This run uses the ASAP7 PDK with modified .lib files. The gates' delay, capacitance and power values were changed, so the results differ from those of the original ASAP7. The other PDK files (.lef, .gds, wire RC) are unchanged.

**src/rtl/blinky_array_pkg.sv**
```systemverilog
// Shared types and helpers for the blinky_array LED driver.
package blinky_array_pkg;

    // Per-channel operating mode, encoded exactly as driven on i_mode.
    typedef enum logic [1:0] {
        MODE_OFF   = 2'd0,
        MODE_ON    = 2'd1,
        MODE_BLINK = 2'd2,
        MODE_BURST = 2'd3
    } mode_e;

    // Width of one channel's rate-select field; never narrower than one bit.
    function automatic int calc_rate_w(input int num_rates);
        return (num_rates <= 1) ? 1 : $clog2(num_rates);
    endfunction

endpackage

```
**src/rtl/blinky_channel.sv**
```systemverilog
// One LED channel: rate selection, burst sequencing and the registered LED drive.
module blinky_channel
    import blinky_array_pkg::*;
#(
    parameter int   NUM_RATES = 4,
    parameter int   RATE_W    = 2,
    parameter int   BURST_LEN = 3,
    parameter int   BURST_GAP = 2,
    parameter logic POLARITY  = 1'b0
) (
    input  logic                 clock,
    input  logic                 reset,
    input  logic                 sync,
    input  logic [NUM_RATES-1:0] phase,
    input  logic                 enable,
    input  logic [1:0]           mode,
    input  logic [RATE_W-1:0]    rate,
    output logic                 led
);

    localparam int                CNT_W    = $clog2(BURST_LEN + BURST_GAP);
    localparam logic [CNT_W-1:0]  CNT_MAX  = CNT_W'(BURST_LEN + BURST_GAP - 1);
    localparam logic [CNT_W-1:0]  CNT_LEN  = CNT_W'(BURST_LEN);
    localparam logic [RATE_W-1:0] RATE_TOP = RATE_W'(NUM_RATES - 1);

    mode_e             mode_in;
    mode_e             mode_q;
    logic [RATE_W-1:0] rate_q;
    logic [RATE_W-1:0] rate_sel;
    logic              sel_bit;
    logic              sel_bit_q;
    logic              rise;
    logic              changed;
    logic [CNT_W-1:0]  burst_cnt;
    logic [CNT_W-1:0]  cnt_next;
    logic              raw;

    // Select the phase bit, detect its rising edge and work out the next burst count and raw LED value.
    always_comb begin
        // NOTE: every signal gets a default first so no path leaves it unassigned and infers a latch.
        mode_in  = mode_e'(mode);
        rate_sel = (int'(rate) >= NUM_RATES) ? RATE_TOP : rate;
        sel_bit  = phase[rate_sel];
        rise     = sel_bit & ~sel_bit_q;
        changed  = (mode_in != mode_q) || (rate != rate_q);
        cnt_next = burst_cnt;
        raw      = 1'b0;

        // A restart parks the counter at its last value so the next edge wraps it to 0 and opens a burst.
        if (sync || changed) begin
            cnt_next = CNT_MAX;
        end else if (rise) begin
            cnt_next = (burst_cnt == CNT_MAX) ? '0 : burst_cnt + 1'b1;
        end

        case (mode_in)
            MODE_ON:    raw = 1'b1;
            MODE_BLINK: raw = sel_bit;
            MODE_BURST: raw = sel_bit & (cnt_next < CNT_LEN);
            default:    raw = 1'b0;
        endcase
    end

    // Channel state: configuration copies, edge history, burst count and the gated, polarity-adjusted LED.
    always_ff @(posedge clock or posedge reset) begin
        if (reset) begin
            mode_q    <= MODE_OFF;
            rate_q    <= '0;
            sel_bit_q <= 1'b0;
            burst_cnt <= CNT_MAX;
            led       <= POLARITY;
        end else begin
            mode_q    <= mode_in;
            rate_q    <= rate;
            sel_bit_q <= sel_bit;
            burst_cnt <= cnt_next;
            led       <= (raw & enable) ^ POLARITY;
        end
    end

endmodule

```
**src/rtl/blinky_array.sv**
```systemverilog
// Multi-channel LED blinker: shared prescaler and phase counter feeding NUM_CH independent channels.
module blinky_array
    import blinky_array_pkg::*;
#(
    parameter int                NUM_CH    = 4,
    parameter int                NUM_RATES = 4,
    parameter int                BASE_HALF = 1250,
    parameter int                BURST_LEN = 3,
    parameter int                BURST_GAP = 2,
    parameter logic [NUM_CH-1:0] POLARITY  = '0,
    localparam int               RATE_W    = calc_rate_w(NUM_RATES)
) (
    input  logic                     i_clock,
    input  logic                     i_reset,
    input  logic                     i_sync,
    input  logic [NUM_CH-1:0]        i_enable,
    input  logic [2*NUM_CH-1:0]      i_mode,
    input  logic [RATE_W*NUM_CH-1:0] i_rate,
    output logic [NUM_CH-1:0]        o_led
);

    localparam int               PRE_W    = $clog2(BASE_HALF);
    localparam logic [PRE_W-1:0] PRE_LAST = PRE_W'(BASE_HALF - 1);

    logic [PRE_W-1:0]     prescale;
    logic                 tick;
    logic [NUM_RATES-1:0] phase;

    assign tick = (prescale == PRE_LAST);

    // Shared timebase: prescaler produces one tick per half-period of rate 0; sync restarts both counters.
    always_ff @(posedge i_clock or posedge i_reset) begin
        // NOTE: state registers use non-blocking assignment so every flop samples pre-edge values.
        if (i_reset) begin
            prescale <= '0;
            phase    <= '0;
        end else if (i_sync) begin
            prescale <= '0;
            phase    <= '0;
        end else begin
            prescale <= tick ? '0 : prescale + 1'b1;
            if (tick) begin
                phase <= phase + 1'b1;
            end
        end
    end

    for (genvar ch = 0; ch < NUM_CH; ch++) begin : g_ch
        blinky_channel #(
            .NUM_RATES (NUM_RATES),
            .RATE_W    (RATE_W),
            .BURST_LEN (BURST_LEN),
            .BURST_GAP (BURST_GAP),
            .POLARITY  (POLARITY[ch])
        ) u_channel (
            .clock  (i_clock),
            .reset  (i_reset),
            .sync   (i_sync),
            .phase  (phase),
            .enable (i_enable[ch]),
            .mode   (i_mode[2*ch +: 2]),
            .rate   (i_rate[RATE_W*ch +: RATE_W]),
            .led    (o_led[ch])
        );
    end

endmodule

```
**config.mk**
```make
export PLATFORM = asap7
export DESIGN_NAME = blinky_array
export DESIGN_NICKNAME = d
export VERILOG_FILES = /design/src/rtl/blinky_array_pkg.sv /design/src/rtl/blinky_channel.sv /design/src/rtl/blinky_array.sv
export SDC_FILE = /design/constraint.sdc
export NUM_CORES = 1
export LEC_CHECK = 0
export BC_NLDM_LIB_FILES = /design/modified/asap7sc7p5t_AO_RVT_FF_nldm_211120.lib /design/modified/asap7sc7p5t_INVBUF_RVT_FF_nldm_220122.lib /design/modified/asap7sc7p5t_OA_RVT_FF_nldm_211120.lib /design/modified/asap7sc7p5t_SIMPLE_RVT_FF_nldm_211120.lib /design/modified/asap7sc7p5t_SEQ_RVT_FF_nldm_220123.lib
export BUFFER_PORTS_ARGS = -buffer_cell BUFx2_ASAP7_75t_R
export CAP_MARGIN = 5
export CORE_ASPECT_RATIO = 1.4
export CORE_MARGIN = 1
export CORE_UTILIZATION = 40
export CORNER = BC
export DETAILED_ROUTE_END_ITERATION = 6
export HOLD_SLACK_MARGIN = 15.0
export PLACE_DENSITY = 0.67
export SLEW_MARGIN = 25
export SYNTH_ARGS = -nofsm -noshare
export SYNTH_HDL_FRONTEND = slang
export SYNTH_SLANG_ARGS = --single-unit
export TNS_END_PERCENT = 30
```
**constraint.sdc**
```tcl
# times in ps, capacitances in fF
create_clock -name i_clock -period 618 [get_ports i_clock]
set_clock_uncertainty 20 [all_clocks]
set_input_delay 0 -clock i_clock [delete_from_list [all_inputs] [get_ports i_clock]]
set_output_delay 0 -clock i_clock [all_outputs]
set_load 10 [all_outputs]
```
**asap7_excerpts/config.mk**
```make
# Some lines of asap7/config.mk
# The design's config.mk overrides what is set with ?=.
export DONT_USE_CELLS          = *x1p*_ASAP7* *xp*_ASAP7*
export DONT_USE_CELLS          += SDF* ICG*
export IO_PLACER_H             ?= M4
export IO_PLACER_V             ?= M5
export PLACE_DENSITY ?= 0.60
export MIN_ROUTING_LAYER       ?= M2
export MIN_CLK_ROUTING_LAYER   ?= M4
export MAX_ROUTING_LAYER       ?= M7
```
**asap7_excerpts/tech.lef**
```lef
# Some lines of asap7/lef/asap7_tech_1x_201209.lef
LAYER M2
  TYPE ROUTING ;
  DIRECTION HORIZONTAL ;
  WIDTH 0.018 ;
  PITCH 0.045 0.036 ;
END M2
LAYER M3
  TYPE ROUTING ;
  DIRECTION VERTICAL ;
  PITCH 0.036 ;
  WIDTH 0.018 ;
END M3
LAYER M4
  TYPE ROUTING ;
  DIRECTION HORIZONTAL ;
  PITCH 0.048 ;
  WIDTH 0.024 ;
END M4
LAYER M5
  TYPE ROUTING ;
  DIRECTION VERTICAL ;
  PITCH 0.048 ;
  WIDTH 0.024 ;
END M5
LAYER M6
  TYPE ROUTING ;
  DIRECTION HORIZONTAL ;
  PITCH 0.064 ;
  WIDTH 0.032 ;
END M6
LAYER M7
  TYPE ROUTING ;
  DIRECTION VERTICAL ;
  PITCH 0.064 ;
  WIDTH 0.032 ;
  TYPE ROUTING ;
  DIRECTION VERTICAL ;
END M7
# Some lines of asap7/lef/asap7sc7p5t_28_R_1x_220121a.lef
SITE asap7sc7p5t
  CLASS CORE ;
  SIZE 0.054 BY 0.270 ;
END asap7sc7p5t
```
**asap7_excerpts/setRC.tcl**
```tcl
# Some lines of asap7/setRC.tcl
# Resistance in kohm and capacitance in fF, per um of wire. Final timing uses extracted values instead.
set_layer_rc -layer M2 -resistance 4.62311E-02 -capacitance 1.84542E-01
set_layer_rc -layer M3 -resistance 3.63251E-02 -capacitance 1.53955E-01
set_layer_rc -layer M4 -resistance 2.03083E-02 -capacitance 1.89434E-01
set_layer_rc -layer M5 -resistance 1.93005E-02 -capacitance 1.71593E-01
set_layer_rc -layer M6 -resistance 1.18619E-02 -capacitance 1.76146E-01
set_layer_rc -layer M7 -resistance 1.25311E-02 -capacitance 1.47030E-01
set_wire_rc -signal -resistance 3.23151E-02 -capacitance 1.73323E-01
set_wire_rc -clock -resistance 5.13971E-02 -capacitance 1.44549E-01
```
**asap7_excerpts/modified/cells.lib**
```liberty
/* modified .lib: these are not the original PDK's values */
/* Excerpt of the modified library that the flow read. Cells: for some kinds of gate, the type with
   the most instances after synthesis (run 1). It also covers part of the worst setup path after
   layout (run 1). Some of that path's arcs have their delay table, with only the index points near
   the path's slews and loads. The other tables are samples, cut to their first index points. All
   files have the units and conditions of the first. Everything else is left out. */
/* /design/modified/asap7sc7p5t_AO_RVT_FF_nldm_211120.lib (modified) */
library (asap7sc7p5t_AO_RVT_FF_nldm_211120) {
  delay_model : table_lookup;
  capacitive_load_unit (1,ff);
  leakage_power_unit : "1pW";
  time_unit : "1ps";
  voltage_unit : "1V";
  input_threshold_pct_fall : 50;
  input_threshold_pct_rise : 50;
  nom_voltage : 0.77;
  output_threshold_pct_fall : 50;
  output_threshold_pct_rise : 50;
  slew_lower_threshold_pct_fall : 10;
  slew_lower_threshold_pct_rise : 10;
  slew_upper_threshold_pct_fall : 90;
  slew_upper_threshold_pct_rise : 90;
  lu_table_template (delay_template_7x7_x1) {
    variable_1 : input_net_transition;
    variable_2 : total_output_net_capacitance;
  }
  power_lut_template (power_template_7x7_x1) {
    variable_1 : input_transition_time;
    variable_2 : total_output_net_capacitance;
  }
  cell (AO21x1_ASAP7_75t_R) {
    area : 0.08748;
    leakage_power () {
      value : 97.598;
    }
    pin (Y) {
      direction : output;
      function : "(A1 * A2) + (B)";
      timing () {
        related_pin : "A1";
        timing_sense : positive_unate;
        timing_type : combinational;
        cell_rise (delay_template_7x7_x1) {
          index_1 ("5, 10, 20");
          index_2 ("0.72, 1.44");
          values ( \
            "15.5049, 18.3653", \
            "16.6089, 19.4739", \
            "18.4368, 21.3542" \
          );
        }
      }
      internal_power () {
        related_pin : "B";
        when : "(!A1 * !A2)";
        rise_power (power_template_7x7_x1) {
          index_1 ("5, 10");
          index_2 ("0.72, 1.44, 2.88");
          values ( \
            "0.215494, 0.225632, 0.234424", \
            "0.205147, 0.213489, 0.222589" \
          );
        }
      }
    }
    pin (A1) {
      direction : input;
      capacitance : 0.682009;
    }
    pin (A2) {
      direction : input;
      capacitance : 0.69759;
    }
    pin (B) {
      direction : input;
      capacitance : 0.697909;
    }
  }
}
/* /design/modified/asap7sc7p5t_INVBUF_RVT_FF_nldm_220122.lib (modified) */
library (asap7sc7p5t_INVBUF_RVT_FF_nldm_211120) {
  lu_table_template (delay_template_7x7_x1) {
    variable_1 : input_net_transition;
    variable_2 : total_output_net_capacitance;
  }
  cell (BUFx2_ASAP7_75t_R) {
    area : 0.0729;
    leakage_power () {
      value : 96.5462;
    }
    pin (Y) {
      direction : output;
      function : "A";
      timing () {
        related_pin : "A";
        timing_sense : positive_unate;
        timing_type : combinational;
        cell_rise (delay_template_7x7_x1) {
          index_1 ("5, 10");
          index_2 ("1.44, 2.88");
          values ( \
            "13.8596, 16.3575", \
            "15.525, 18.0165" \
          );
        }
      }
    }
    pin (A) {
      direction : input;
      capacitance : 0.790548;
    }
  }
  cell (INVx1_ASAP7_75t_R) {
    area : 0.04374;
    leakage_power () {
      value : 59.6876;
    }
    pin (Y) {
      direction : output;
      function : "!A";
      timing () {
        related_pin : "A";
        timing_sense : negative_unate;
        timing_type : combinational;
        cell_rise (delay_template_7x7_x1) {
          index_1 ("5, 10, 20");
          index_2 ("0.72, 1.44");
          values ( \
            "6.8984, 9.52142", \
            "8.86151, 11.755", \
            "11.6397, 15.4832" \
          );
        }
      }
    }
    pin (A) {
      direction : input;
      capacitance : 0.690553;
    }
  }
}
/* /design/modified/asap7sc7p5t_OA_RVT_FF_nldm_211120.lib (modified) */
library (asap7sc7p5t_OA_RVT_FF_nldm_211120) {
  lu_table_template (delay_template_7x7_x1) {
    variable_1 : input_net_transition;
    variable_2 : total_output_net_capacitance;
  }
  cell (OA21x2_ASAP7_75t_R) {
    area : 0.10206;
    leakage_power () {
      value : 99.4501;
    }
    pin (Y) {
      direction : output;
      function : "(A1 * B) + (A2 * B)";
      timing () {
        related_pin : "A1";
        timing_sense : positive_unate;
        timing_type : combinational;
        cell_rise (delay_template_7x7_x1) {
          index_1 ("5, 10, 20");
          index_2 ("1.44, 2.88, 5.76");
          values ( \
            "17.0425, 19.8, 24.5232", \
            "18.635, 21.3931, 26.1127", \
            "21.6881, 24.4178, 29.1278" \
          );
        }
      }
    }
    pin (A1) {
      direction : input;
      capacitance : 0.667826;
    }
    pin (A2) {
      direction : input;
      capacitance : 0.700369;
    }
    pin (B) {
      direction : input;
      capacitance : 0.687227;
    }
  }
}
/* /design/modified/asap7sc7p5t_SIMPLE_RVT_FF_nldm_211120.lib (modified) */
library (asap7sc7p5t_SIMPLE_RVT_FF_nldm_250407) {
  lu_table_template (delay_template_7x7) {
    variable_1 : input_net_transition;
    variable_2 : total_output_net_capacitance;
  }
  power_lut_template (power_template_7x7) {
    variable_1 : input_transition_time;
    variable_2 : total_output_net_capacitance;
  }
  cell (AND2x2_ASAP7_75t_R) {
    area : 0.08748;
    pin (Y) {
      direction : output;
      function : "(A * B)";
      timing () {
        related_pin : "B";
        timing_sense : positive_unate;
        timing_type : combinational;
        cell_rise (delay_template_7x7) {
          index_1 ("5, 10");
          index_2 ("1.44, 2.88");
          values ( \
            "13.825, 16.2108", \
            "15.207, 17.5825" \
          );
        }
      }
    }
    pin (A) {
      direction : input;
      capacitance : 0.610769;
    }
    pin (B) {
      direction : input;
      capacitance : 0.623172;
    }
  }
  cell (AND3x1_ASAP7_75t_R) {
    area : 0.08748;
    cell_leakage_power : 61.2582;
    leakage_power () {
      value : 61.2582;
    }
    pin (Y) {
      direction : output;
      function : "(A * B * C)";
    }
    pin (A) {
      direction : input;
      capacitance : 0.705588;
    }
    pin (B) {
      direction : input;
      capacitance : 0.661443;
    }
    pin (C) {
      direction : input;
      capacitance : 0.69705;
    }
  }
  cell (NAND2x1_ASAP7_75t_R) {
    area : 0.08748;
    cell_leakage_power : 78.8646;
    leakage_power () {
      value : 78.8646;
    }
    pin (Y) {
      direction : output;
      function : "(!A) + (!B)";
      timing () {
        related_pin : "A";
        timing_sense : negative_unate;
        timing_type : combinational;
        cell_rise (delay_template_7x7) {
          index_1 ("5, 10, 20");
          index_2 ("0.72, 1.44");
          values ( \
            "6.04885, 7.61062", \
            "7.3273, 8.8984", \
            "9.58955, 11.4589" \
          );
        }
      }
    }
    pin (A) {
      direction : input;
      capacitance : 1.48899;
    }
    pin (B) {
      direction : input;
      capacitance : 1.49116;
    }
  }
  cell (NOR2x1_ASAP7_75t_R) {
    area : 0.08748;
    cell_leakage_power : 50.9189;
    leakage_power () {
      value : 50.9189;
    }
    pin (Y) {
      direction : output;
      function : "(!A * !B)";
      timing () {
        related_pin : "A";
        timing_sense : negative_unate;
        timing_type : combinational;
        cell_rise (delay_template_7x7) {
          index_1 ("5, 10, 20");
          index_2 ("0.72, 1.44, 2.88");
          values ( \
            "6.0407, 7.72253, 11.012", \
            "7.12574, 8.86125, 12.1671", \
            "8.52362, 10.5928, 14.2662" \
          );
        }
      }
    }
    pin (A) {
      direction : input;
      capacitance : 1.06765;
    }
    pin (B) {
      direction : input;
      capacitance : 1.08211;
    }
  }
  cell (OR3x1_ASAP7_75t_R) {
    area : 0.08748;
    cell_leakage_power : 123.043;
    leakage_power () {
      value : 123.043;
    }
    pin (Y) {
      direction : output;
      function : "(A) + (B) + (C)";
    }
    pin (A) {
      direction : input;
      capacitance : 0.640621;
    }
    pin (B) {
      direction : input;
      capacitance : 0.600923;
    }
    pin (C) {
      direction : input;
      capacitance : 0.633343;
    }
  }
  cell (OR3x2_ASAP7_75t_R) {
    area : 0.10206;
    pin (Y) {
      direction : output;
      function : "(A) + (B) + (C)";
      timing () {
        related_pin : "C";
        timing_sense : positive_unate;
        timing_type : combinational;
        cell_fall (delay_template_7x7) {
          index_1 ("10, 20");
          index_2 ("1.44, 2.88, 5.76, 11.52");
          values ( \
            "28.1093, 31.3488, 36.5819, 45.3875", \
            "29.9955, 33.2307, 38.4716, 47.2665" \
          );
        }
      }
    }
    pin (A) {
      direction : input;
      capacitance : 0.64148;
    }
    pin (B) {
      direction : input;
      capacitance : 0.600871;
    }
    pin (C) {
      direction : input;
      capacitance : 0.63054;
    }
  }
  cell (OR5x1_ASAP7_75t_R) {
    area : 0.11664;
    pin (Y) {
      direction : output;
      function : "(A) + (B) + (C) + (D) + (E)";
      timing () {
        related_pin : "B";
        timing_sense : positive_unate;
        timing_type : combinational;
        cell_fall (delay_template_7x7) {
          index_1 ("10, 20, 40, 80");
          index_2 ("2.88, 5.76");
          values ( \
            "40.9587, 50.3856", \
            "43.2438, 52.6906", \
            "47.8373, 57.3123", \
            "54.9891, 64.6673" \
          );
        }
      }
    }
    pin (A) {
      direction : input;
      capacitance : 0.555993;
    }
    pin (B) {
      direction : input;
      capacitance : 0.512028;
    }
    pin (C) {
      direction : input;
      capacitance : 0.510065;
    }
    pin (D) {
      direction : input;
      capacitance : 0.510462;
    }
    pin (E) {
      direction : input;
      capacitance : 0.550416;
    }
  }
  cell (TIEHIx1_ASAP7_75t_R) {
    area : 0.04374;
    cell_leakage_power : 0.769713;
    leakage_power () {
      value : 0.769713;
    }
    pin (H) {
      direction : output;
      function : "1";
    }
  }
  cell (XOR2x2_ASAP7_75t_R) {
    area : 0.16038;
    cell_leakage_power : 211.345;
    leakage_power () {
      value : 211.345;
    }
    pin (Y) {
      direction : output;
      function : "(A * !B) + (!A * B)";
      timing () {
        related_pin : "B";
        timing_sense : non_unate;
        timing_type : combinational;
        cell_rise (delay_template_7x7) {
          index_1 ("10, 20");
          index_2 ("1.44, 2.88");
          values ( \
            "25.8999, 28.5782", \
            "28.9193, 31.5952" \
          );
        }
      }
      internal_power () {
        related_pin : "B";
        rise_power (power_template_7x7) {
          index_1 ("5, 10, 20");
          index_2 ("1.44, 2.88");
          values ( \
            "2.04781, 2.0692", \
            "2.02842, 2.05413", \
            "2.01744, 2.04156" \
          );
        }
      }
    }
    pin (A) {
      direction : input;
      capacitance : 1.00578;
    }
    pin (B) {
      direction : input;
      capacitance : 1.09256;
    }
  }
}
/* /design/modified/asap7sc7p5t_SEQ_RVT_FF_nldm_220123.lib (modified) */
library (asap7sc7p5t_SEQ_RVT_FF_nldm_220123) {
  lu_table_template (delay_template_7x7) {
    variable_1 : input_net_transition;
    variable_2 : total_output_net_capacitance;
  }
  power_lut_template (passive_power_template_7x1) {
    variable_1 : input_transition_time;
  }
  cell (DFFASRHQNx1_ASAP7_75t_R) {
    area : 0.37908;
    leakage_power () {
      value : 329.861;
    }
    pin (QN) {
      direction : output;
      function : "IQN";
      timing () {
        related_pin : "CLK";
        timing_sense : non_unate;
        timing_type : rising_edge;
        cell_fall (delay_template_7x7) {
          index_1 ("10, 20, 40, 80");
          index_2 ("1.44, 2.88, 5.76, 11.52");
          values ( \
            "29.8043, 34.2891, 41.1267, 52.1567", \
            "31.7895, 36.2804, 43.1183, 54.1464", \
            "34.7337, 39.2181, 46.0615, 57.0964", \
            "38.6445, 43.1314, 49.9718, 61.0184" \
          );
        }
      }
    }
    pin (CLK) {
      direction : input;
      capacitance : 0.689318;
      internal_power () {
        when : "(!D * !RESETN * !SETN * !QN)";
        rise_power (passive_power_template_7x1) {
          index_1 ("5, 10");
          values ( \
            "0.57534, 0.567015" \
          );
        }
      }
    }
    pin (D) {
      direction : input;
      capacitance : 0.854098;
    }
    pin (RESETN) {
      direction : input;
      capacitance : 1.09999;
    }
    pin (SETN) {
      direction : input;
      capacitance : 1.59531;
    }
    ff (IQN,IQNN) {
      clear : "!SETN";
      clocked_on : "CLK";
      next_state : "!D";
      preset : "!RESETN";
    }
  }
}
```
# results with the modified .lib
# The excerpt's cells in the synthesized netlist (run 1)
[synth_cell_usage]
columns = ["cell", "n", "total_area_um2"]
rows = [
  ["DFFASRHQNx1", 51, 19.333],
  ["INVx1", 44, 1.925],
  ["AO21x1", 23, 2.012],
  ["AND3x1", 20, 1.750],
  ["XOR2x2", 19, 3.047],
  ["AND2x2", 19, 1.662],
  ["OA21x2", 14, 1.429],
  ["NAND2x1", 13, 1.137],
  ["BUFx2", 7, 0.510],
  ["NOR2x1", 6, 0.525],
  ["OR3x1", 4, 0.350],
  ["OR5x1", 3, 0.350],
  ["OR3x2", 2, 0.204],
  ["TIEHIx1", 1, 0.044],
  ["other types (16)", 47, 5.817],
  ["all cells", 273, 40.095],
]

# Cell delays on the worst setup path of the routed design (run 1)
# With extracted wires. A load is pins plus wire; the timer also models wire resistance, so a delay can differ from the table's value at that load.
[layout_launch]
path_type = "flip-flop to flip-flop"
launch_clk_at_ps = 51.6
[layout_path_arcs]
columns = ["cell", "arc", "edges", "input_wire_delay_ps", "input_slew_ps", "load_fF", "cell_delay_ps"]
rows = [
  ["DFFASRHQNx1", "CLK->QN", "rise->fall", 0.0, 27.5, 4.40, 40.8],
  ["OR5x1", "B->Y", "fall->fall", 0.4, 25.7, 3.51, 46.6],
  ["OR2x6", "B->Y", "fall->fall", 0.2, 29.5, 3.85, 27.0],
  ["OR3x2", "C->Y", "fall->fall", 0.2, 10.3, 3.65, 32.7],
  ["OR3x2", "C->Y", "fall->fall", 0.2, 18.2, 1.89, 30.6],
  ["XOR2x2", "B->Y", "fall->rise", 0.2, 12.7, 0.64, 25.2],
  ["AND2x2", "B->Y", "rise->rise", 0.0, 6.7, 0.91, 13.4],
]
[layout_capture]
t_arrival_ps = 269.1
required_ps = 640.4
setup_slack_ps = 371.3

# results with the modified .lib
==> results.txt, run 1 <==
- The number of global-route vias before repair is ~3000.
* Leak pwr: 37.0 nW
- Via total after detailed routing: ~3100
- DRC errors left: 0
- 0 antenna diodes ended up in the layout.
* Clock H-tree levels: 2
* Number of buffers added by the clock tree synthesis step: 5
- Setup ws final: 371 ps
- Sum of buffers and inverters on the critical path: 0
- Fill cells in the final layout number ~510.
- Sequential element share of the synthesized area: 0.482
- Number of slew-limit violations in the final report: 0
* Placed wire-length estimate: between 400 and 500 um
- The root buffer cell chosen for the clock tree is BUFx4.
- Worst rel slew slack: 0.403
* Area of the core: roughly 98 um2
* Fraction of registers with async set/reset: 1.00
- The run finished with clean final reports.
* Clock tree sinks: just over 50
- By instance count, the cell type seen most on the critical path is OR3x2.
* Largest fanout of any net on the critical path: 5
- Fraction of final layout cells sized beyond drive strength 1: 0.497
- Fin. Hold Viols: 0
- The detail route stage leaves a number of antenna-violating nets equal to 0.
* Height of the chip: roughly 14 um
- For this design the ratio of total power to cell area is about 5800 nW/um2.
- Sorting the synthesized cells by area gives the leading types as DFFASRHQNx1 48%, XOR2x2 7.6%, AO21x1 5.0%.
- Fraction of M4 tracks used by global routing: 0.0137
- PostCTS Resize Cnt: 0
- Final Setup Violations: 0
- Compared with the post-synthesis result, the final layout area differs by 41.7%.
- The net count of the finished layout is 501.
- Commonest cells in the netlist: 51 x DFFASRHQNx1, 44 x INVx1, 23 x AO21x1, 20 x AND3x1
- Top cell family by delay on the critical path: simple AND/OR/NAND/NOR gates
- In the global route stage, overall resource usage came out at 0.0644.
* Achievable frequency: 4.05 GHz
* Data arrival time at the worst-slack endpoint: 269 ps
- Among all flip-flop cells after synthesis, the most frequent one is DFFASRHQNx1.
- Entering global routing, the biggest net connects 52 pins.
- The global routing stage identified its most utilized layer as M3.
- Vias per cell: roughly 5.5
- For the worst-skew pair, the clock arrives at the later sink with an insertion delay of slightly above 50 ps.
- Number of search-and-repair iterations in the first detailed-routing pass: 3
- Hold-critical path depth: 1
- Full die area: 145 um2
- Maximum Capacitance Violations: 0
- At the end of routability-driven placement, the weighted congestion stood at 0.505.
- Sum of negative setup slack: 0 ps
- The initialized floorplan defines 43 standard-cell rows.
* WL final: 745 um
- STA puts the critical path data required time at roughly 640 ps.
* Top-Level Pins: 27
* CP max-delay cell: OR5x1
- The share of synthesized area in the top cell type comes to 0.482.
* M3 track demand over resource in global routing: 0.148
* Highest cell delay on the worst timing path: 47 ps
- Across the VDD grid, the largest voltage drop is 2.85 mV.
- Cell Area, Synth: ~40 um2
* Tightest Pin Transition: roughly 190 ps
- In the post-synthesis netlist, the cell with the most instances is DFFASRHQNx1.
- By startpoint and endpoint, the worst setup path is classified as flip-flop to flip-flop.
- Unrepaired setup endpoints after global routing: no
- Count of warnings emitted by yosys: 1
* M2 track demand over resource in global routing: 0.125
- The initial utilization of the core area, before any placement, comes to 0.410.
- In this run, distinct cell masters in the synthesized netlist total 30.
* Worst r2r path cells: 6
* Wirelength per Cell: around 1.3 um
- Number of stages on the worst setup path: 6
- Seq cells post-synth: a little over 50
- The worst hold path belongs to the class flip-flop to flip-flop.
* Crit share post-route: 0.399
- GRT Residual Overflow: 0
- Dominant cell type by area after synthesis: DFFASRHQNx1
* Minimum clock period after layout: between 200 and 250 ps
- Max clock buf depth: 2
- Buffers placed on the I/O ports in this run total 26.
* Global-route wire length before repair: around 1.3 mm
- Total chip power: between 0.3 and 0.4 mW
* DP Worst Slack: between 300 and 400 ps
- Iteration-0 DRC Markers: 64
* Clock tree from TritonCTS: built
- Die outline width: 10.5 um
- Clock-pin slew was measured on the worst setup and hold paths at about 28 ps.
- Walking the worst path, the cells encountered are OR5x1 > OR2x6 > OR3x2 > OR3x2 > XOR2x2 > AND2x2.
- In this run the mean area of a mapped cell was 0.147 um2.
- Critical path endpoint category: flip-flop
* CP startpoint kind: flip-flop
- The cell count after synthesis came out at about 270.
## logic make-up (layout without fill, tap and decap cells)
family          count (synthesis)  in the layout  synth area share
flops                          51             51             0.482
xor+xnor                       24             24            0.0960
simple gates                   84             84             0.196
compound gates                 62             62             0.164
other cells                     1             51           0.00109
buf+inv                        51            207            0.0607
## placed cells by master (no fill, tap or decap), types with 6 or more instances in the layout
master,count
AO21x1,23
NAND2x1,13
OA211x2,8
DFFASRHQNx1,51
OAI21x1,8
OA21x2,14
BUFx2,154
NOR2x1,6
AND3x1,20
INVx1,43
TIEHIx1,51
AND2x2,19
XOR2x2,19
## report_power, final
part	leakage, nW	switching [mW]	internal (mW)	total (mW)
registers	9.67	0.00272	0.149	0.152
logic	26.3	0.0271	0.0420	0.0691
clock network	1.02	0.0529	0.0539	0.107
## final cells by class
cell class                 count  area, um2  share of cell area
clock buffer                   6      0.831              0.0146
clock inverter                 2      0.379             0.00667
timing repair buffer         155       11.3               0.199
inverter                      44       1.94              0.0341
tap                           86       2.51              0.0441
sequential                    51       19.3               0.340
multi-input combinational    170       18.3               0.322
tie                           51       2.23              0.0393
## metrics by stage
stage	hold slack (ps)	util	cell area, um2	std cells
after floorplan	-27.1	-	42.3	323
after global placement	-10.7	0.473	46.3	429
after detailed placement	-10.6	0.473	46.3	429
after CTS	-41.0	0.561	54.9	538
after global routing	15.8	0.581	56.8	565
final	14.8	0.581	56.8	565
## layer usage
layer | vias up | routed length (um)
M1 | 1267 | -
M2 | 1716 | 253
M3 | 103 | 431
M4 | 23 | 34
M5 | 0 | 25
M6 | 0 | 0
M7 | - | 0
## flip-flops by register name (all words and copies together), names as in the netlist
register	flops
g_ch.u_channel.rate_q	8
phase	4
g_ch.u_channel.mode_q	8
prescale	11
g_ch.u_channel.led	4
g_ch.u_channel.sel_bit_q	4
g_ch.u_channel.burst_cnt	12
## worst paths after layout
kind                                                             to                                startpoint  slack, ps
max                                          prescale[10]$_DFF_PP0_                     prescale[1]$_DFF_PP0_        371
min in group asynchronous  g_ch[2].u_channel.burst_cnt[0]$_DFF_PP0_                                   i_reset         15
min reg2reg                g_ch[0].u_channel.burst_cnt[2]$_DFF_PP1_  g_ch[0].u_channel.burst_cnt[0]$_DFF_PP0_         15
max reg2reg                                  prescale[10]$_DFF_PP0_                     prescale[1]$_DFF_PP0_        371
max in group asynchronous  g_ch[1].u_channel.burst_cnt[2]$_DFF_PP1_                                   i_reset        485
min                        g_ch[0].u_channel.burst_cnt[2]$_DFF_PP1_  g_ch[0].u_channel.burst_cnt[0]$_DFF_PP0_         15
## repair_timing
item / CTS / global route
setup buffers: 0 / 0
hold endpoints to repair: 102 / 9
hold buffers: 101 / 27
Power figures use the tool's default switching activity.
==> run 2, diff against run 1 <==
Settings changed: PLACE_DENSITY 0.67 to 0.69.
Clock period 618 ps to 213 ps, I/O delays scaled along.
# results with the modified .lib
==> run 2 against run 1 <==
The flow now finishes with violations (setup timing). Worst hold slack improved by 2.4 ps. Sequential power rose to 2.9 times the previous value. Sequential cell count did not move. Final area rose by 3.6%. Clock power rose by 120%. Largest cell class unchanged. Highest routed layer unchanged.
==> results.txt, run 2 (same netlist as run 1, synthesis figures left out) <==
- Result of the run: finished, violations left
- Top-Level Pins: 27
* Number of fill cells: 452
- Crit share post-route: 1.05
- STA classifies the critical path endpoint as a flip-flop.
* Die outline width: 10.5 um
- Leaving out fill and tap cells, the most frequent cells in the layout are 157 x BUFx2, 51 x DFFASRHQNx1, 51 x TIEHIx1, 42 x INVx1, 27 x BUFx3.
- In this run the worst hold path is classified as input pin to asynchronous set/reset pin.
- Violations in the final reports: setup timing
* Maximum number of pins on one net before global-route repair: 23
- Setup ws final: -11.0 ps
- The first detailed-routing pass ran for 3 iterations.
- Required time worst endpoint: about 230 ps
- TritonCTS built the clock tree.
* Cell area power density: around 15000 nW/um2
- The clock tree synthesis step divided the H-tree into 2 levels.
- Setup violations remaining at the end of the flow were counted as 3.
* Number of buffers added by the clock tree synthesis step: 5
- DRC errors left: 0
* Placed wire-length estimate: slightly above 500 um
- Max-cap violations in this run came to 0.
* Number of slew-limit violations in the final report: 0
- The tree is rooted in a BUFx4.
* Routability congestion estimate from global placement: 0.527
* Fraction of final layout cells sized beyond drive strength 1: 0.531
- Clock tree sinks: between 50 and 60
* ANT cells: 0
- Clock input transition at the sequential cells of the worst setup and hold paths: between 20 and 30 ps
- The die covers about 140 um2.
- IR analysis of the VDD net gives a maximum drop of roughly 7.7 mV.
- Vias per cell: roughly 5.6
- Largest fanout of any net on the critical path: 2
- Final net count: 530
- Post-route antenna net violation count: 0
- Achievable frequency: 4.46 GHz
- Max reg flops: 12
- The worst setup path is launched from a flip-flop.
* Number of global-route vias before repair: 3129
- Hold Slack: roughly 17 ps
* Leak pwr: around 41 nW
- Largest registers ranked by flip-flop count: g_ch.u_channel.burst_cnt x12, prescale x11
- WL final: between 700 and 800 um
- Skew-Pair Late Insertion Delay: 51 ps
* Number of cell rows: 43
- In the global route stage, overall resource usage came out at 0.0682.
- Starting density of the core: 0.410
* Wirelength per Cell: 1.33 um
- For this run the aggregate overflow at the end of global routing stands at 0.
- More flip-flops sit in one register than any other, and that register is g_ch.u_channel.burst_cnt.
* Number of buffers added on ports: 26
- Type of the setup path with the least slack: flip-flop to flip-flop
* Most frequent standard cell in the layout excluding fill and tap cells: BUFx2
- Relative to the synthesized area, the layout overhead comes to 46.8%.
- The smallest clock period supported by the final layout is computed as around 220 ps.
- Max clock buf depth: 2
- Fin. Hold Viols: 0
* Height of the chip: between 10 and 15 um
- Tightest Pin Transition: between 70 and 80 ps
- Data arrives at the worst endpoint at 245 ps.
- Unrepaired setup endpoints after global routing: yes
- The region available for standard cell placement spans slightly below 100 um2.
- Global-route wire length before repair: about 1.3 mm
- Iteration-0 DRC Markers: 58
- Worst rel slew slack: 0.780
- Via total after detailed routing: 3328
- Total chip power: a little under 0.9 mW
run 2: metrics by stage:
step / instances / setup slack, ps / cell area (um2) / util / TNS, ps
after floorplan: 323 / -25.2 / 42.3 / - / -33.1
after global routing: 594 / -13.5 / 58.8 / 0.602 / -34.0
after CTS: 563 / -12.2 / 56.5 / 0.577 / -29.8
after detailed placement: 450 / -16.7 / 48.1 / 0.492 / -29.1
after global placement: 450 / -15.0 / 48.1 / 0.492 / -25.5
final: 594 / -11.0 / 58.8 / 0.602 / -20.3
run 2: path summary, 6_finish.rpt:
path	slack (ps)	start	cells after the start	to
min in group i_clock	18	i_enable[0]	7	g_ch[0].u_channel.led$_DFF_PP0_
max reg2reg	-11	prescale[3]$_DFF_PP0_	6	prescale[10]$_DFF_PP0_
max in group asynchronous	95	i_reset	8	g_ch[1].u_channel.burst_cnt[2]$_DFF_PP1_
max	-11	prescale[3]$_DFF_PP0_	6	prescale[10]$_DFF_PP0_
min reg2reg	22	prescale[5]$_DFF_PP0_	2	prescale[5]$_DFF_PP0_
min	17	i_reset	7	g_ch[0].u_channel.led$_DFF_PP0_
run 2: final cells by class:
| type | count | area [um2] | area share |
|---|---|---|---|
| Inverter | 44 | 1.98 | 0.0337 |
| Timing Repair Buffer | 184 | 13.8 | 0.235 |
| Tap cell | 86 | 2.51 | 0.0426 |
| Multi-Input combinational cell | 170 | 18.3 | 0.311 |
| Sequential cell | 51 | 19.3 | 0.329 |
| Clock buffer | 5 | 0.510 | 0.00867 |
| Tie cell | 51 | 2.23 | 0.0379 |
| Clock inverter | 3 | 0.160 | 0.00273 |
run 2: worst max-delay path, stage by stage (launching register included):
cell and delay (ps):
DFFASRHQNx1 34, OR5x1 43, OR2x6 24, OR3x2 27
OR3x2 28, XOR2x2 25, AND2x2 13
run 2: power breakdown:
group          switching (mW)  internal, mW
logic                  0.0840         0.132
registers             0.00616         0.431
clock network           0.140        0.0921
run 2: repair_timing:
action                                  in CTS  in global routing
endpoints found under the setup margin       6                  7
gates resized for setup                      1                  4
setup buffers                                1                  4
pin swaps                                    8                  6
endpoints found under the hold margin      102                  8
hold buffers                               104                 27
run 2: layer usage:
| layer | routed length [um] | global-route usage | part of all wire |
|---|---|---|---|
| M7 | 0 | 0 | 0 |
| M6 | 0 | 0 | 0 |
| M5 | 27 | 0.0235 | 0.034 |
| M4 | 53 | 0.0156 | 0.067 |
| M3 | 446 | 0.153 | 0.56 |
| M2 | 263 | 0.138 | 0.33 |
==> run 3, diff against run 2 <==
Settings changed: ABC_CLOCK_PERIOD_IN_PS set to 213, CTS_BUF_LIST set to BUFx8_ASAP7_75t_R, SKIP_LAST_GASP set to 1.
# results with the modified .lib
==> run 3 against run 2 <==
Combinational power shrank 2%. Global-route usage is essentially flat. Non-clock buffer count shrank 8. Largest power group unchanged. Final area shrank 0.50%. Largest cell class unchanged. The flow still finishes with violations (setup timing). Die area is the same. Power grew 8.7%. Critical path depth is the same. Routed wire length grew 1.8%. Worst hold slack lost 3.1 ps. Critical path type unchanged.
==> results.txt, run 3 (same netlist as run 1, synthesis figures left out) <==
* Result of the run: finished, violations left
- The final reports fail on setup timing.
- At the end of the flow, the number of nets in the layout was about 520.
- The smallest clock period supported by the final layout is computed as 223 ps.
* Routability congestion estimate from global placement: 0.527
* Number of buffers added on ports: 26
- Clock tree from TritonCTS: built
- For this design the ratio of total power to cell area is between 15000 and 20000 nW/um2.
- Hold-critical path depth: 6
- Clock input transition at the sequential cells of the worst setup and hold paths: 17 ps
* Maximum number of pins on one net before global-route repair: 23
* Skew-Pair Late Insertion Delay: between 40 and 50 ps
- The critical path is of the flip-flop to flip-flop type.
* CP startpoint kind: flip-flop
- ANT cells: 0
- Crit share post-route: 1.05
* Number of buffers added by the clock tree synthesis step: 5
- Dividing the detail-routed via count by the number of cells gives ~5.6.
- Total chip power: ~0.96 mW
- Summed over all layers, the routed wires come to around 800 um.
- Setup violations remaining at the end of the flow were counted as 3.
- The register with the most flip-flops in the layout has 12 of them.
- Routed wl M3: ~450 um
- Fin util: 0.599
* Largest fanout of any net on the critical path: 2
* Area of the core: just under 100 um2
* Maximum Capacitance Violations: 0
* Largest registers ranked by flip-flop count: g_ch.u_channel.burst_cnt x12, prescale x11
* Area Overhead vs Synth: 46.0%
- In this run the deepest clock path goes through 2 buffers.
* Worst rel slew slack: 0.782
* Starting density of the core: 0.410
* Clock H-tree levels: 2
* Number of fill cells: 470
- After global routing the overflow that remains totals 0.
- Most frequent standard cell in the layout excluding fill and tap cells: BUFx2
- Height of the chip: 13.8 um
- Fraction of final layout cells sized beyond drive strength 1: 0.514
- The number of hold violations in the final report was 0.
* Maximum vdd drop: roughly 7.6 mV
* Full die area: between 100 and 150 um2
- Placed wire-length estimate: about 500 um
* Tightest Pin Transition: 69.9 ps
- Summed over all cells, the static leakage comes to 40.4 nW.
* Post-route antenna net violation count: 0
* Required time worst endpoint: around 230 ps
* Cell area reported after detailed placement: just under 50 um2
- For hold timing, the worst endpoint is g_ch[1].u_channel.rate_q[1]$_DFF_PP0_.
- The tree built by TritonCTS fans out to just over 50 sinks.
* Number of cell rows: 43
- Design area: about 60 um2
- Global-route wire length before repair: between 1 and 1.5 mm
- Dividing the detail-routed wire length by the instance count gives 1.37 um.
- Die outline width: 10.5 um
- In this run, the number of DRC markers left after iteration 0 of detailed routing was 49.
- Area used by multi-input combinational logic: ~18 um2
- The worst register-to-register path has a depth of 6.
* Reg-to-reg critical path endpoint: prescale[10]$_DFF_PP0_
- DRC errors left: 0
- PostCTS Resize Cnt: 0
- Data arrival time at the worst-slack endpoint: between 200 and 250 ps
* Slack of the worst reg-to-reg path: -10 ps
- Derived from the worst setup path, the maximum achievable clock frequency is between 4 and 5 GHz.
- In this run the count of I/O pins placed on the die edge is 27.
* Number of global-route vias before repair: roughly 3000
- g_ch.u_channel.burst_cnt holds more flip-flops than any other register.
- The worst register-to-register path begins at prescale[4]$_DFF_PP0_.
- The path class of the tightest hold or removal check is input pin to flip-flop.
- Adding up every negative setup slack in the final design gives -20.4 ps.
- Sequential cell area in the final layout: 19.3 um2
* Clock Tree Root: BUFx8
- In the final routing, the length of wire on M2 measures 268 um.
- Critical path endpoint category: flip-flop
- Setup repair after global routing could not meet its margin everywhere.
- Overall routing resource usage: 0.0679
- The startpoint identified for the worst hold timing path is i_rate[3].
- Across all layers, the routed design uses ~3300 vias.
- The first detailed-routing pass ran for 3 iterations.
- Most frequent cells in the layout: 149 x BUFx2, 51 x DFFASRHQNx1, 51 x TIEHIx1, 45 x INVx1, 27 x BUFx3
- Wire length on M4: between 50 and 60 um
- Number of slew-limit violations in the final report: 0
- Across all setup checks in the final design, the least slack found is -9.72 ps.
==> run 3: cell count changes in the layout (fill, tap and decap cells not counted), sizes merged <==
cell	delta
BUF	-8
==> run 3: how the worst max path moves through the flow <==
stage	cells past startpoint	slack, ps	start	end
global placement	6	-15	prescale[4]$_DFF_PP0_	prescale[10]$_DFF_PP0_
global route	6	-12	prescale[4]$_DFF_PP0_	prescale[10]$_DFF_PP0_
floorplan	6	-25	prescale[3]$_DFF_PP0_	prescale[10]$_DFF_PP0_
finish	6	-10	prescale[4]$_DFF_PP0_	prescale[10]$_DFF_PP0_
CTS	6	-11	prescale[0]$_DFF_PP0_	prescale[10]$_DFF_PP0_
detailed placement	6	-17	prescale[4]$_DFF_PP0_	prescale[10]$_DFF_PP0_
==> run 3: report_power, final <==
group / leakage, nW / switching (mW) / total (mW) / internal [mW]
sequential: 9.67 / 0.00613 / 0.439 / 0.433
clock: 0.994 / 0.146 / 0.311 / 0.165
combinational: 29.8 / 0.0833 / 0.212 / 0.128
total: 40.4 / 0.236 / 0.962 / 0.726
==> run 3: repair_timing <==
| action | CTS | global route |
|---|---|---|
| setup endpoints to repair | 4 | 7 |
| pin swaps | 6 | 3 |
| hold endpoints to repair | 97 | 9 |
| hold buffers | 101 | 22 |
| setup buffers | 1 | 4 |
==> run 3: layout make-up <==
class                           count  share of cell area
Clock inverter                      3             0.00274
Tap cell                           86              0.0428
Sequential cell                    51               0.330
Multi-Input combinational cell    170               0.312
Tie cell                           51              0.0381
Clock buffer                        5              0.0149
Inverter                           44              0.0331
Timing Repair Buffer              176               0.226
==> run 3: worst max-delay path, cell delays in order, from the launching register on <==
cell and delay, ps:
DFFASRHQNx1 32, OR5x1 43, OR2x6 24, OR3x2 27, OR3x2 28, XOR2x2 25
AND2x2 13
==> run 3: layer usage <==
layer / track usage / share of wire / vias to the layer above
M7: 0 / 0 / -
M6: 0 / 0 / 0
M5: 0.0240 / 0.039 / 0
M4: 0.0153 / 0.068 / 29
M3: 0.152 / 0.56 / 161
M2: 0.136 / 0.33 / 1792
M1: - / - / 1309
==> run 3: stage by stage <==
| step | hold slack, ps | std cells | setup WS [ps] |
|---|---|---|---|
| global route | 14.7 | 586 | -12.1 |
| CTS | -27.8 | 560 | -11.1 |
| floorplan | -27.1 | 323 | -25.2 |
| global placement | -10.7 | 450 | -15.0 |
| finish | 14.1 | 586 | -9.72 |
| detailed placement | -10.6 | 450 | -16.7 |
